## config.mk

```make
export PLATFORM = ihp-sg13g2
export DESIGN_NAME = forward_mux_skid_flat
export DESIGN_NICKNAME = d
export VERILOG_FILES = /design/src/rtl/forward_mux_skid_if.sv /design/src/rtl/forward_mux_skid.sv /design/src/flat_wrapper.sv
export SDC_FILE = /design/constraint.sdc
export NUM_CORES = 1
export LEC_CHECK = 0
export BUFFER_PORTS_ARGS = -buffer_cell sg13g2_buf_2
export CORE_MARGIN = 20
export CORE_UTILIZATION = 46
export DETAILED_ROUTE_END_ITERATION = 10
export MAX_ROUTING_LAYER = Metal4
export PLACE_DENSITY = 0.85
export RECOVER_POWER = 100
export SYNTH_ARGS = -nofsm -noshare
export SYNTH_HDL_FRONTEND = slang
export SYNTH_SLANG_ARGS = --single-unit
```

## constraint.sdc

```tcl
create_clock -name clk -period 1 [get_ports clk]
set_input_delay 0.05 -clock clk [delete_from_list [all_inputs] [get_ports clk]]
set_output_delay 0.05 -clock clk [all_outputs]
set_load 0.01 [all_outputs]
```

## src/rtl/forward_mux_skid_if.sv

```systemverilog
// forward_mux_skid_if: operand handshake bundle for forward_mux_skid.
//   Upstream side : Selector_i, Mux_Data_i, Valid_i -> ; <- Ready_o
//   Downstream    : <- Mux_Output_o, Valid_o, Occupancy_o, Sel_Error_o ; Ready_i ->
// modport slave  : seen by the mux/skid block itself.
// modport master : seen by whatever drives and consumes the block.
interface forward_mux_skid_if #(
    parameter int NBits   = 32,
    parameter int NInputs = 4,
    parameter int SelBits = $clog2(NInputs)
);
    logic [SelBits-1:0]       Selector_i;
    logic [NInputs*NBits-1:0] Mux_Data_i;
    logic                     Valid_i;
    logic                     Ready_o;
    logic [NBits-1:0]         Mux_Output_o;
    logic                     Valid_o;
    logic                     Ready_i;
    logic [1:0]               Occupancy_o;
    logic                     Sel_Error_o;

    modport slave (
        input  Selector_i, Mux_Data_i, Valid_i, Ready_i,
        output Ready_o, Mux_Output_o, Valid_o, Occupancy_o, Sel_Error_o
    );

    modport master (
        output Selector_i, Mux_Data_i, Valid_i, Ready_i,
        input  Ready_o, Mux_Output_o, Valid_o, Occupancy_o, Sel_Error_o
    );
endinterface

```

## src/rtl/forward_mux_skid.sv

```systemverilog
// forward_mux_skid: N-to-1 operand forwarding mux feeding a 2-entry skid
// buffer (head + skid) with valid/ready handshakes on both sides.
// Ports:
//   clk     - clock, all state on rising edge
//   reset   - synchronous active-high reset
//   Flush_i - drop every buffered operand (branch / exception)
//   bus     - forward_mux_skid_if.slave: selector, concatenated sources,
//             upstream valid/ready, head word, downstream valid/ready,
//             occupancy and sticky selector-error flag
// Optional: define FWD_MUX_SEL_ERROR_EN to enable the sticky Sel_Error_o
// flag; otherwise Sel_Error_o is tied to 0.
module forward_mux_skid #(
    parameter int NBits   = 32,
    parameter int NInputs = 4,
    parameter int SelBits = $clog2(NInputs)
) (
    input  logic                  clk,
    input  logic                  reset,
    input  logic                  Flush_i,
    forward_mux_skid_if.slave     bus
);
    typedef enum logic [1:0] {EMPTY = 2'd0, ONE = 2'd1, TWO = 2'd2} state_t;

    state_t             state_q, state_d;
    logic [NBits-1:0]   head_q, head_d;
    logic [NBits-1:0]   skid_q, skid_d;
    logic               ready_q, ready_d;
    logic [NBits-1:0]   sel_word;
    logic               accept, deq;

    // Out-of-range selectors fall through to source 0.
    always_comb begin
        sel_word = bus.Mux_Data_i[0 +: NBits];
        for (int k = 1; k < NInputs; k++)
            if (bus.Selector_i == SelBits'(k))
                sel_word = bus.Mux_Data_i[k*NBits +: NBits];
    end

    assign accept = bus.Valid_i && ready_q;
    assign deq    = (state_q != EMPTY) && bus.Ready_i;

    always_comb begin
        state_d = state_q;
        head_d  = head_q;
        skid_d  = skid_q;
        if (Flush_i) begin
            // Head data is left alone; it is don't-care while invalid.
            state_d = EMPTY;
            skid_d  = '0;
        end else begin
            case (state_q)
                EMPTY: if (accept) begin
                    head_d  = sel_word;
                    state_d = ONE;
                end
                ONE: begin
                    if (accept && deq) begin
                        head_d = sel_word;
                    end else if (accept) begin
                        skid_d  = sel_word;
                        state_d = TWO;
                    end else if (deq) begin
                        state_d = EMPTY;
                    end
                end
                TWO: if (deq) begin
                    head_d  = skid_q;
                    state_d = ONE;
                end
                default: state_d = EMPTY;
            endcase
        end
        // Registered ready: open whenever the skid slot will be free.
        ready_d = (state_d != TWO);
    end

    always_ff @(posedge clk) begin
        if (reset) begin
            state_q <= EMPTY;
            head_q  <= '0;
            skid_q  <= '0;
            ready_q <= 1'b0;
        end else begin
            state_q <= state_d;
            head_q  <= head_d;
            skid_q  <= skid_d;
            ready_q <= ready_d;
        end
    end

    assign bus.Ready_o      = ready_q;
    assign bus.Valid_o      = (state_q != EMPTY);
    assign bus.Mux_Output_o = head_q;
    assign bus.Occupancy_o  = state_q;

`ifdef FWD_MUX_SEL_ERROR_EN
    logic sel_err_q, sel_err_d;
    logic in_range;

    always_comb begin
        in_range = 1'b0;
        for (int k = 0; k < NInputs; k++)
            if (bus.Selector_i == SelBits'(k))
                in_range = 1'b1;
        // Flush suppresses the accept, so it cannot raise the flag either.
        sel_err_d = sel_err_q | (accept && !Flush_i && !in_range);
    end

    always_ff @(posedge clk) begin
        if (reset) sel_err_q <= 1'b0;
        else       sel_err_q <= sel_err_d;
    end

    assign bus.Sel_Error_o = sel_err_q;
`else
    assign bus.Sel_Error_o = 1'b0;
`endif
endmodule
```

## src/flat_wrapper.sv

```systemverilog
// flat-port wrapper written by rule: the top's interface ports become plain ports
module forward_mux_skid_flat 
#(
    parameter int NBits   = 32,
    parameter int NInputs = 4,
    parameter int SelBits = $clog2(NInputs)
)
  (clk, reset, Flush_i, bus_Selector_i, bus_Mux_Data_i, bus_Valid_i, bus_Ready_i, bus_Ready_o, bus_Mux_Output_o, bus_Valid_o, bus_Occupancy_o, bus_Sel_Error_o);
  forward_mux_skid_if #(.NBits(NBits), .NInputs(NInputs), .SelBits(SelBits)) bus_i ();
  input  logic clk;
  input  logic reset;
  input  logic Flush_i;
  input wire logic [$bits(bus_i.Selector_i)-1:0] bus_Selector_i;
  input wire logic [$bits(bus_i.Mux_Data_i)-1:0] bus_Mux_Data_i;
  input wire logic [$bits(bus_i.Valid_i)-1:0] bus_Valid_i;
  input wire logic [$bits(bus_i.Ready_i)-1:0] bus_Ready_i;
  output wire logic [$bits(bus_i.Ready_o)-1:0] bus_Ready_o;
  output wire logic [$bits(bus_i.Mux_Output_o)-1:0] bus_Mux_Output_o;
  output wire logic [$bits(bus_i.Valid_o)-1:0] bus_Valid_o;
  output wire logic [$bits(bus_i.Occupancy_o)-1:0] bus_Occupancy_o;
  output wire logic [$bits(bus_i.Sel_Error_o)-1:0] bus_Sel_Error_o;
  assign bus_i.Selector_i = bus_Selector_i;
  assign bus_i.Mux_Data_i = bus_Mux_Data_i;
  assign bus_i.Valid_i = bus_Valid_i;
  assign bus_i.Ready_i = bus_Ready_i;
  assign bus_Ready_o = bus_i.Ready_o;
  assign bus_Mux_Output_o = bus_i.Mux_Output_o;
  assign bus_Valid_o = bus_i.Valid_o;
  assign bus_Occupancy_o = bus_i.Occupancy_o;
  assign bus_Sel_Error_o = bus_i.Sel_Error_o;
  forward_mux_skid #(.NBits(NBits), .NInputs(NInputs), .SelBits(SelBits)) u_core (.clk(clk), .reset(reset), .Flush_i(Flush_i), .bus(bus_i));
endmodule
```

# Word level (Yosys, flattened, before mapping)

Cells that the tools add are included.

Reduce and logical (&&, ||, !) cells: 9
Bitwise operators: 2
Equality and inequality tests: 9
Mux-type cells: 14

Operators with widths:

| cell                 | number |
|---|---|
| $mux W32             | 6 |
| $pmux W32 S3         | 1 |
| $mux W2              | 6 |
| $eq A2 B2 Y1 const B | 3 |
| $ne A2 B1 Y1 const B | 3 |
| $pmux W2 S3          | 1 |
| $reduce_and A5 Y1    | 1 |
| $eq A2 B1 Y1 const B | 2 |
| $logic_and A1 B1 Y1  | 3 |
| $reduce_and A3 Y1    | 1 |
| $reduce_bool A3 Y1   | 1 |
| $logic_not A2 Y1     | 1 |
| $ne A2 B2 Y1 const B | 1 |
| $not A1 Y1           | 2 |
| $reduce_bool A2 Y1   | 1 |
| $reduce_or A2 Y1     | 1 |

Flip-flop bits (word level): 67
Input bits: 135
Logic and storage cells: 38
Output and inout port bits: 37

# Longest topological paths before layout

Gate-level depths: netlist (run 1).

Depth after elaboration: 8
Gate-level depth with buffers: 7

# Worst setup path before layout (run 1)

Ideal clock, no wire load.

Kind: reg2reg
Start point: reg u_core.state_q[1], in the netlist u_core.bus.Occupancy_o[1]
End point: reg u_core.head_q[0], in the netlist u_core.bus.Mux_Output_o[0]
Cell stages (with the launch flop): 8
Setup slack: -57 ps
Arrival time: 919 ps
Cells stage by stage: dfrbpq_1 -> nand3b_1 -> buf_4 -> a21o_2 -> nand2b_1 -> buf_4 -> buf_8 -> a221oi_1

Word-level cells in the longest chain between the ends: 5

Ends and longest elaborated chain:

| element                     | line                   | source |
|---|---|---|
| start, declared             | forward_mux_skid.sv:24 | `state_t state_q, state_d;` |
| start signal, assigned      | forward_mux_skid.sv:84 | `state_q <= state_d;` |
| $reduce_bool A2 Y1          | forward_mux_skid.sv:40 | `assign deq = (state_q != EMPTY) && bus.Ready_i;` |
| $logic_and A1 B1 Y1         | forward_mux_skid.sv:40 |  |
| $logic_and A1 B1 Y1         | forward_mux_skid.sv:57 | `if (accept && deq) begin` |
| $ne A2 B1 Y1 (no line)      | -                      |  |
| $reduce_and A5 Y1 (no line) | -                      |  |
| end signal, assigned        | forward_mux_skid.sv:80 | `head_q <= '0;` |
| end signal, assigned        | forward_mux_skid.sv:85 | `head_q <= head_d;` |
| end, declared               | forward_mux_skid.sv:25 | `logic [NBits-1:0] head_q, head_d;` |

Several ways; a longest one is shown, not always the timed one.
A chain may end at the register's enable or synchronous reset.

# Worst setup path in the final report (run 1)

Start point: reg u_core.state_q[1], in the netlist u_core.bus.Occupancy_o[1]
End point: reg u_core.head_q[26], in the netlist u_core.bus.Mux_Output_o[26]

The elaborated chain is that of the path after synthesis.

==> results of run 1 <==
==> flip-flops by register name (all words and copies together) (netlist names) <==
name	cells
u_core.bus.Mux_Output_o	32
u_core.bus.Occupancy_o	2
u_core.bus.Ready_o	1
u_core.skid_q	32
==> cell type report <==
type	instances	area, sq um
Fill cell	594	4000
Inverter	2	10.9
Clock inverter	13	70.8
Timing Repair Buffer	266	3140
Multi-Input combinational cell	277	3800
Sequential cell	67	3290
Clock buffer	19	406
Tie cell	68	494
==> report_power, final <==
part	internal, mW	switching, mW
Combinational	0.515	0.465
Clock	1.27	0.894
Sequential	3.74	0.0436
==> logic make-up (layout without fill, tap and decap cells) <==
logic type	count (synthesis)	after routing
other	2	68
AOI/OAI and AO/OA	102	102
buffers and inverters	45	300
DFF	67	67
muxes	32	32
and+or+nand+nor	143	143
==> per-layer routing <==
layer   part of all wire  track usage  vias to the layer above
Metal1                 -            -                     2064
Metal2              0.51        0.303                     2276
Metal3              0.38        0.155                      360
Metal4              0.11       0.0130                        0
Metal5                 0            -                        -
==> tightest hold or removal path, delay by kind of cell <==
| kind | cells | cell delay (ps) |
|---|---|---|
| AO/OA/AOI/OAI | 1 | 60 |
| buffers and inverters | 2 | 230 |
==> stage by stage <==
| stage | total power, mW | setup slack (ps) | setup TNS [ps] | cells |
|---|---|---|---|---|
| finish | 6.93 | -266 | -10350 | 712 |
| global route | 7.09 | -304 | -12460 | 712 |
| CTS | 6.75 | -134 | -5120 | 706 |
| global placement | 4.62 | -48.6 | -827 | 661 |
| floorplan | 4.26 | -32.2 | -955 | 457 |
| detailed placement | 4.65 | -105 | -3060 | 661 |
==> final timing paths <==
path	startpoint	end	depth (start not counted)
hold / removal	reset	u_core.bus.Mux_Output_o[30]	3
hold reg to reg	u_core.skid_q[16]	u_core.skid_q[16]	2
setup / recovery	u_core.bus.Occupancy_o[1]	u_core.bus.Mux_Output_o[26]	7
setup reg to reg	u_core.bus.Occupancy_o[1]	u_core.bus.Mux_Output_o[26]	7
==> cells in the final DEF, fill, tap and decap left out, types with 11 or more instances in the layout <==
cell type,count
buf_2,154
a221oi_1,32
a21oi_2,28
nor2_2,11
buf_8,50
tiehi,67
mux4_1,32
buf_1,67
nand2_2,34
inv_1,15
dfrbpq_1,65
nand2_1,32
o21ai_1,33
nand2b_1,33
nor2_1,21
==> timing repair <==
item	in CTS	in global routing
setup endpoints to repair	61	67
setup buffers	12	7
hold buffers	1	0
resized for setup	106	24
endpoints found under the hold margin	1	0
pin swaps	44	25
==> run metrics, run 1 <==
failing checks fanout limit, setup timing; Worst Path Required 1180 ps; WP data arrival 1450 ps; Area Overhead vs Synth 53.1%; Pins Over Slew Limit 0; fin crit period 1270 ps; CTS Buf Count 17; status finished, violations left; most frequent cell after synthesis dfrbpq_1; die outline width 166 um; prevailing post-synth register cell dfrbpq_1; Slew HR 0.892; Initial Utilization 0.481; chip height 166 um; Max Clock Skew 6.42 ps; final worst-path setup slack -266 ps; Tcrit/Tclk final 1.27; post-synthesis xor/xnor area fraction 0; DRC 0; DR WL Metal3 10000 um; gr usage total 0.157; Worst path slowest cell dfrbpq_2; GR Overflow Total 0; vias 4700; pin count of the biggest net entering global routing 17; post-synthesis sequential area ratio 0.448; via count of the first global-routing pass 4494; Synth top area share 0.448; CP cell instances nand3b_1 -> buf_1 -> a21o_2 -> nand2b_2 -> buf_8 -> buf_1 -> a221oi_1; I/O pins 172; CTS root buf buf_4; drt wl/cell 37.0 um; CP Buf/Inv Count 3; # diodes 0; CP max stage delay 190 ps; slew at the pin closest to its max-slew limit 271 ps; max-fanout violation count 1; finished layout cell area 0.0112 sq mm; Routed WL 26300 um; reg-to-reg setup timing slack -270 ps; leakage power 362 nW; row cnt 32; main area contributors after synthesis dfrbpq_1 (45%), mux4_1 (17%), nand2_1 (6.5%); area leader, netlist dfrbpq_1; Clk pin slew, worst setup/hold paths 40 ps; Placer Congestion 0.729; Cell Pwr Density 618 mW/mm^2; die area 0.0276 sq mm; post-DP HPWL 16500 um; Crit path top cell by count buf_1; CTS Sinks 67; Distinct cells, synth 25; Final Util 0.737; final setup violation count 67; 1st-pass router iterations 4; initial antenna violation count 0; post-synthesis compound-gate area fraction 0.152; mapped cell area 0.00732 sq mm; first-pass GRT wire length 34700 um; nets 834; max-cap viol count 0; Fmax 790 MHz; Routed Antenna Nets 0; syn avg cell area 18.7 sq um; YS warnings 1; H-Tree Depth 4; CTS tree done; Setup crit end kind register; Cells after Synth 391; worst hold slack 45.2 ps; Placement Cell Area 0.00976 sq mm; Bufs on Longest Clock Path 2; simple-gate share of the synthesized area 0.156; Peak VDD IR 0.0147 V; DRT Metal2 WL 13300 um; crit path launch type register; post-synthesis mux area share 0.167; RSZ-0062 raised after global routing yes; Final Hold Viols 0; worst skew pair latency 340 ps; CP Class register to register; Post-synth top cells dfrbpq_1 (67), nand2_1 (66), a21oi_1 (34), nand2b_1 (34), o21ai_1 (33); port bufs 170; # Taps 0; routed vias/inst 6.60; share of layout cells above drive strength 1 0.423; CP top delay family compound AO/OA/AOI/OAI gates; flops & latches, synth 67; initial drt markers 482; hold crit path type primary input to register; largest family of logic cells by synthesized area multiplexers; CP max FO 3; core region area 0.0152 sq mm; DR WL Metal4 2980 um
Note: power is estimated with default switching activity, not from simulation.
==> inputs of run 2 (changes only) <==
- REMOVE_ABC_BUFFERS: not set -> 1
==> run 2 against run 1 <==
Compared with the run above: the flow still finishes with violations (fanout limit, setup timing); clock skew shrank 0.86 ps; design area grew 2.5%; wire length shrank 4.4%; core utilization grew 1.9 points; via count shrank 2.2%; die area is the same; sequential cell count is the same; combinational power is essentially flat; cell count grew 0.98%; non-clock buffer count grew 9; critical path type unchanged; largest power group unchanged.
==> run metrics, run 2 (synthesized netlist as in run 1, its figures left out) <==
initial drt markers 329; core region area 0.0152 sq mm; # Taps 0; # diodes 0; share of layout cells above drive strength 1 0.456; failing checks fanout limit, setup timing; Area Overhead vs Synth 57.0%; RSZ-0062 raised after global routing yes; gr usage total 0.139; commonest non-fill, non-tap cells in the layout buf_2 (173), tiehi (67), dfrbpq_1 (65), buf_8 (53), buf_1 (47); WP data arrival 1410 ps; Fill cells 582; Routed WL 25200 um; worst reg2reg path depth 7; CTS Buf Count 17; status finished, violations left; worst hold slack 63.1 ps; Final Hold Viols 0; drt wl/cell 35.0 um; Worst Path Required 1170 ps; commonest non-fill, non-tap cell in the layout buf_2; CP cell instances nand3b_1 -> buf_4 -> nor3_2 -> buf_2 -> buf_8 -> nor2_1 -> a221oi_1; row cnt 32; post-DP HPWL 16200 um; GR Overflow Total 0; Peak VDD IR 0.0159 V; slew at the pin closest to its max-slew limit 245 ps; die outline width 166 um; I/O pins 172; hold crit path type primary input to register; via count of the first global-routing pass 4253; nets 843; final setup violation count 67; Tcrit/Tclk final 1.24; DR WL Metal3 9470 um; max-fanout violation count 1; DRC 0; first-pass GRT wire length 31000 um; Bufs on Longest Clock Path 2; DR WL Metal4 2450 um; final worst-path setup slack -238 ps; fin crit period 1240 ps; pin count of the biggest net entering global routing 17; Slew HR 0.902; critical path endpoint u_core.bus.Mux_Output_o[15]; Crit Reg-Reg Startpoint u_core.bus.Occupancy_o[1]; vias 4596; routed vias/inst 6.39; DRT Metal2 WL 13300 um; CP top delay family simple AND/OR/NAND/NOR gates; port bufs 170; Fmax 808 MHz; cell count along the critical path 7; Pwr Total 6.90 mW; Pins Over Slew Limit 0; leakage power 352 nW; max-cap viol count 0; start point of the critical path u_core.bus.Occupancy_o[1]; H-Tree Depth 4; CTS tree done; Cell Pwr Density 600 mW/mm^2; CP Class register to register; CTS root buf buf_4; Clk pin slew, worst setup/hold paths 40 ps; CP max FO 8; Setup crit end kind register; initial antenna violation count 0; Placer Congestion 0.748; Routed Antenna Nets 0; Max Clock Skew 5.56 ps; chip height 166 um; die area 0.0276 sq mm; CTS Sinks 67; reg-to-reg setup timing slack -240 ps; 1st-pass router iterations 5; CP max stage delay 200 ps; r2r endpoint u_core.bus.Mux_Output_o[15]; CP Buf/Inv Count 3; Initial Utilization 0.481; Worst path slowest cell dfrbpq_2; crit path launch type register; worst skew pair latency 340 ps
-- run 2: cell type report --
| class | instances | area (sq um) | area share |
|---|---|---|---|
| repair buffers | 275 | 3450 | 0.300 |
| clock inverters | 13 | 70.8 | 0.00616 |
| clock buffers | 17 | 392 | 0.0341 |
| tie cells | 68 | 494 | 0.0429 |
| flip-flops and latches | 67 | 3290 | 0.286 |
| multi-input cells | 277 | 3790 | 0.330 |
| inverters | 2 | 10.9 | 0.000947 |
-- run 2: what timing repair did --
item / in CTS / in global routing
hold endpoints to repair: 1 / 0
setup buffers: 7 / 20
resized for setup: 28 / 119
endpoints found under the setup margin: 56 / 60
hold buffers: 1 / 0
pin swaps: 32 / 47
-- run 2: stage by stage --
step	setup TNS [ps]	instance area, sq um	setup slack [ps]	cells	utilization
final	-9310	11500	-238	719	0.755
after global placement	-749	9840	-34.0	662	0.647
after detailed placement	-2970	9840	-116	662	0.647
after floorplan	-28860	7260	-499	414	-
after CTS	-2470	10600	-110	700	0.698
after global routing	-12570	11500	-300	719	0.755
-- run 2: layer usage --
metal / up-vias / track usage / share of wire
Metal5: - / - / 0
Metal4: 0 / 0.00650 / 0.097
Metal3: 303 / 0.141 / 0.38
Metal2: 2213 / 0.268 / 0.53
Metal1: 2080 / - / -
-- run 2: power breakdown --
| part | internal, mW | switching (mW) |
|---|---|---|
| sequential | 3.74 | 0.0458 |
| combinational | 0.543 | 0.460 |
| clock | 1.25 | 0.863 |
-- run 2: worst min path at each step --
stage	from	endpoint	slack (ps)	cells after the start
CTS	reset	u_core.skid_q[6]	10	3
global route	reset	u_core.bus.Mux_Output_o[29]	30	3
detailed placement	u_core.skid_q[28]	u_core.skid_q[28]	280	2
floorplan	reset	u_core.bus.Ready_o	100	1
finish	reset	u_core.skid_q[6]	60	3
global placement	Flush_i	u_core.bus.Ready_o	270	3
-- run 2: worst min-delay path, cell delays in order --
cell,delay (ps)
buf_2,70
or2_1,180
a21oi_2,60
==> inputs of run 3 (changes only) <==
- CORE_ASPECT_RATIO: not set -> 0.7
==> run 3 against run 2 <==
Compared with the run above: the run still ends with fanout limit, setup timing unresolved; sequential cell count unchanged; non-clock buffer count decreased by 27; largest power group unchanged; largest cell class unchanged; clock skew increased by 1.9 ps; register-to-register slack improved by 80 ps; global-route usage decreased by 1.1 points; clock power increased by 62%; count of clock-buffer cells in the layout unchanged; setup slack improved by 79 ps.
==> run metrics, run 3 (synthesized netlist as in run 1, its figures left out) <==
nets 816; initial drt markers 280; pin count of the biggest net entering global routing 17; Placer Congestion 0.774; hold crit path type primary input to register; Routed WL 20900 um; worst skew pair latency 290 ps; Placement Cell Area 0.00984 sq mm; Pwr Total 8.10 mW; H-Tree Depth 4; post-DP HPWL 16200 um; CTS Buf Count 17; routed vias/inst 5.79; max-cap viol count 0; finished layout cell area 0.0112 sq mm; max-fanout violation count 1; status finished, violations left; Cell Pwr Density 722 mW/mm^2; drt wl/cell 30.2 um; # diodes 0; final worst-path setup slack -160 ps; Final Util 0.732; CP max FO 8; Worst path slowest cell dfrbpq_1; # Taps 0; vias 4004; Fmax 862 MHz; Peak VDD IR 0.0126 V; Tcrit/Tclk final 1.16; failing checks fanout limit, setup timing; 1st-pass router iterations 5; core region area 0.0153 sq mm; chip height 146 um; final setup violation count 58; via count of the first global-routing pass 4071; Routed Antenna Nets 0; row cnt 27; CTS root buf buf_8; WP data arrival 1300 ps; commonest non-fill, non-tap cell in the layout buf_2; Slew HR 0.905; first-pass GRT wire length 29000 um; CTS Sinks 67; port bufs 170; Clk pin slew, worst setup/hold paths 30 ps; Setup crit end kind register; Area Overhead vs Synth 53.3%; initial antenna violation count 0; Bufs on Longest Clock Path 2; GR Overflow Total 0; gr usage total 0.127; die outline width 191 um; Final Hold Viols 0; worst hold slack 45.7 ps; CP cell instances nand3b_1 -> a21o_2 -> nand2b_2 -> buf_4 -> buf_1 -> a221oi_1; Max Clock Skew 7.51 ps; Fill cells 635; RSZ-0062 raised after global routing yes; share of layout cells above drive strength 1 0.390; CP Class register to register; commonest non-fill, non-tap cells in the layout buf_2 (143), dfrbpq_1 (67), tiehi (67), buf_1 (56), nand2_2 (35); Fin Setup TNS -4410 ps; fin crit period 1160 ps; CP max stage delay 170 ps; I/O pins 172; Initial Utilization 0.477; Worst Path Required 1140 ps; CP top delay family compound AO/OA/AOI/OAI gates; slew at the pin closest to its max-slew limit 239 ps; Pins Over Slew Limit 0; crit path launch type register; DRC 0; leakage power 366 nW; CP Buf/Inv Count 2; die area 0.0278 sq mm; CTS tree done
[run 3: repair_timing]
item,4_1_cts,5_1_grt
gates resized for setup,9,86
hold endpoints to repair,3,0
hold buffers,1,0
setup endpoints to repair,59,66
pin swaps,12,13
setup buffers,5,0
[run 3: area by class of cell]
cell class                 instances  area, sq um  share of cell area
inverter                           2         10.9            0.000970
clock buffer                      17          749              0.0668
tie                               68          494              0.0440
timing repair buffer             248         2900               0.259
clock inverter                    13         70.8             0.00631
sequential                        67         3280               0.293
multi-input combinational        277         3710               0.331
[run 3: worst min-delay path, stage by stage]
cell	delay, ps
buf_2	80
inv_1	90
a21oi_1	80
[run 3: stage by stage]
stage,setup WS (ps),std cells
6_report,-160,692
3_5_place_dp,-130,656
2_1_floorplan,-499,414
4_1_cts,-108,692
5_1_grt,-201,692
3_3_place_gp,-38.4,656
[run 3: report_power, final]
group | total, mW | internal, mW | switching [mW]
Sequential | 3.78 | 3.75 | 0.0370
Combinational | 0.903 | 0.488 | 0.415
Clock | 3.41 | 2.43 | 0.984
[run 3: path summary, 6_finish.rpt]
kind,endpoint,cells past startpoint,slack [ps],from
worst max-delay path,u_core.bus.Mux_Output_o[11],6,-160,u_core.bus.Occupancy_o[1]
worst min-delay path,u_core.bus.Ready_o,3,50,Flush_i
worst min register to register,u_core.skid_q[14],2,290,u_core.skid_q[14]
worst max register to register,u_core.bus.Mux_Output_o[11],6,-160,u_core.bus.Occupancy_o[1]
[run 3: layer usage]
layer,vias to the layer above,wire (um),global-route usage
Metal2,1825,10700,0.216
Metal3,145,9270,0.156
Metal1,2034,-,-
Metal4,0,889,0.00112
Metal5,-,0,-
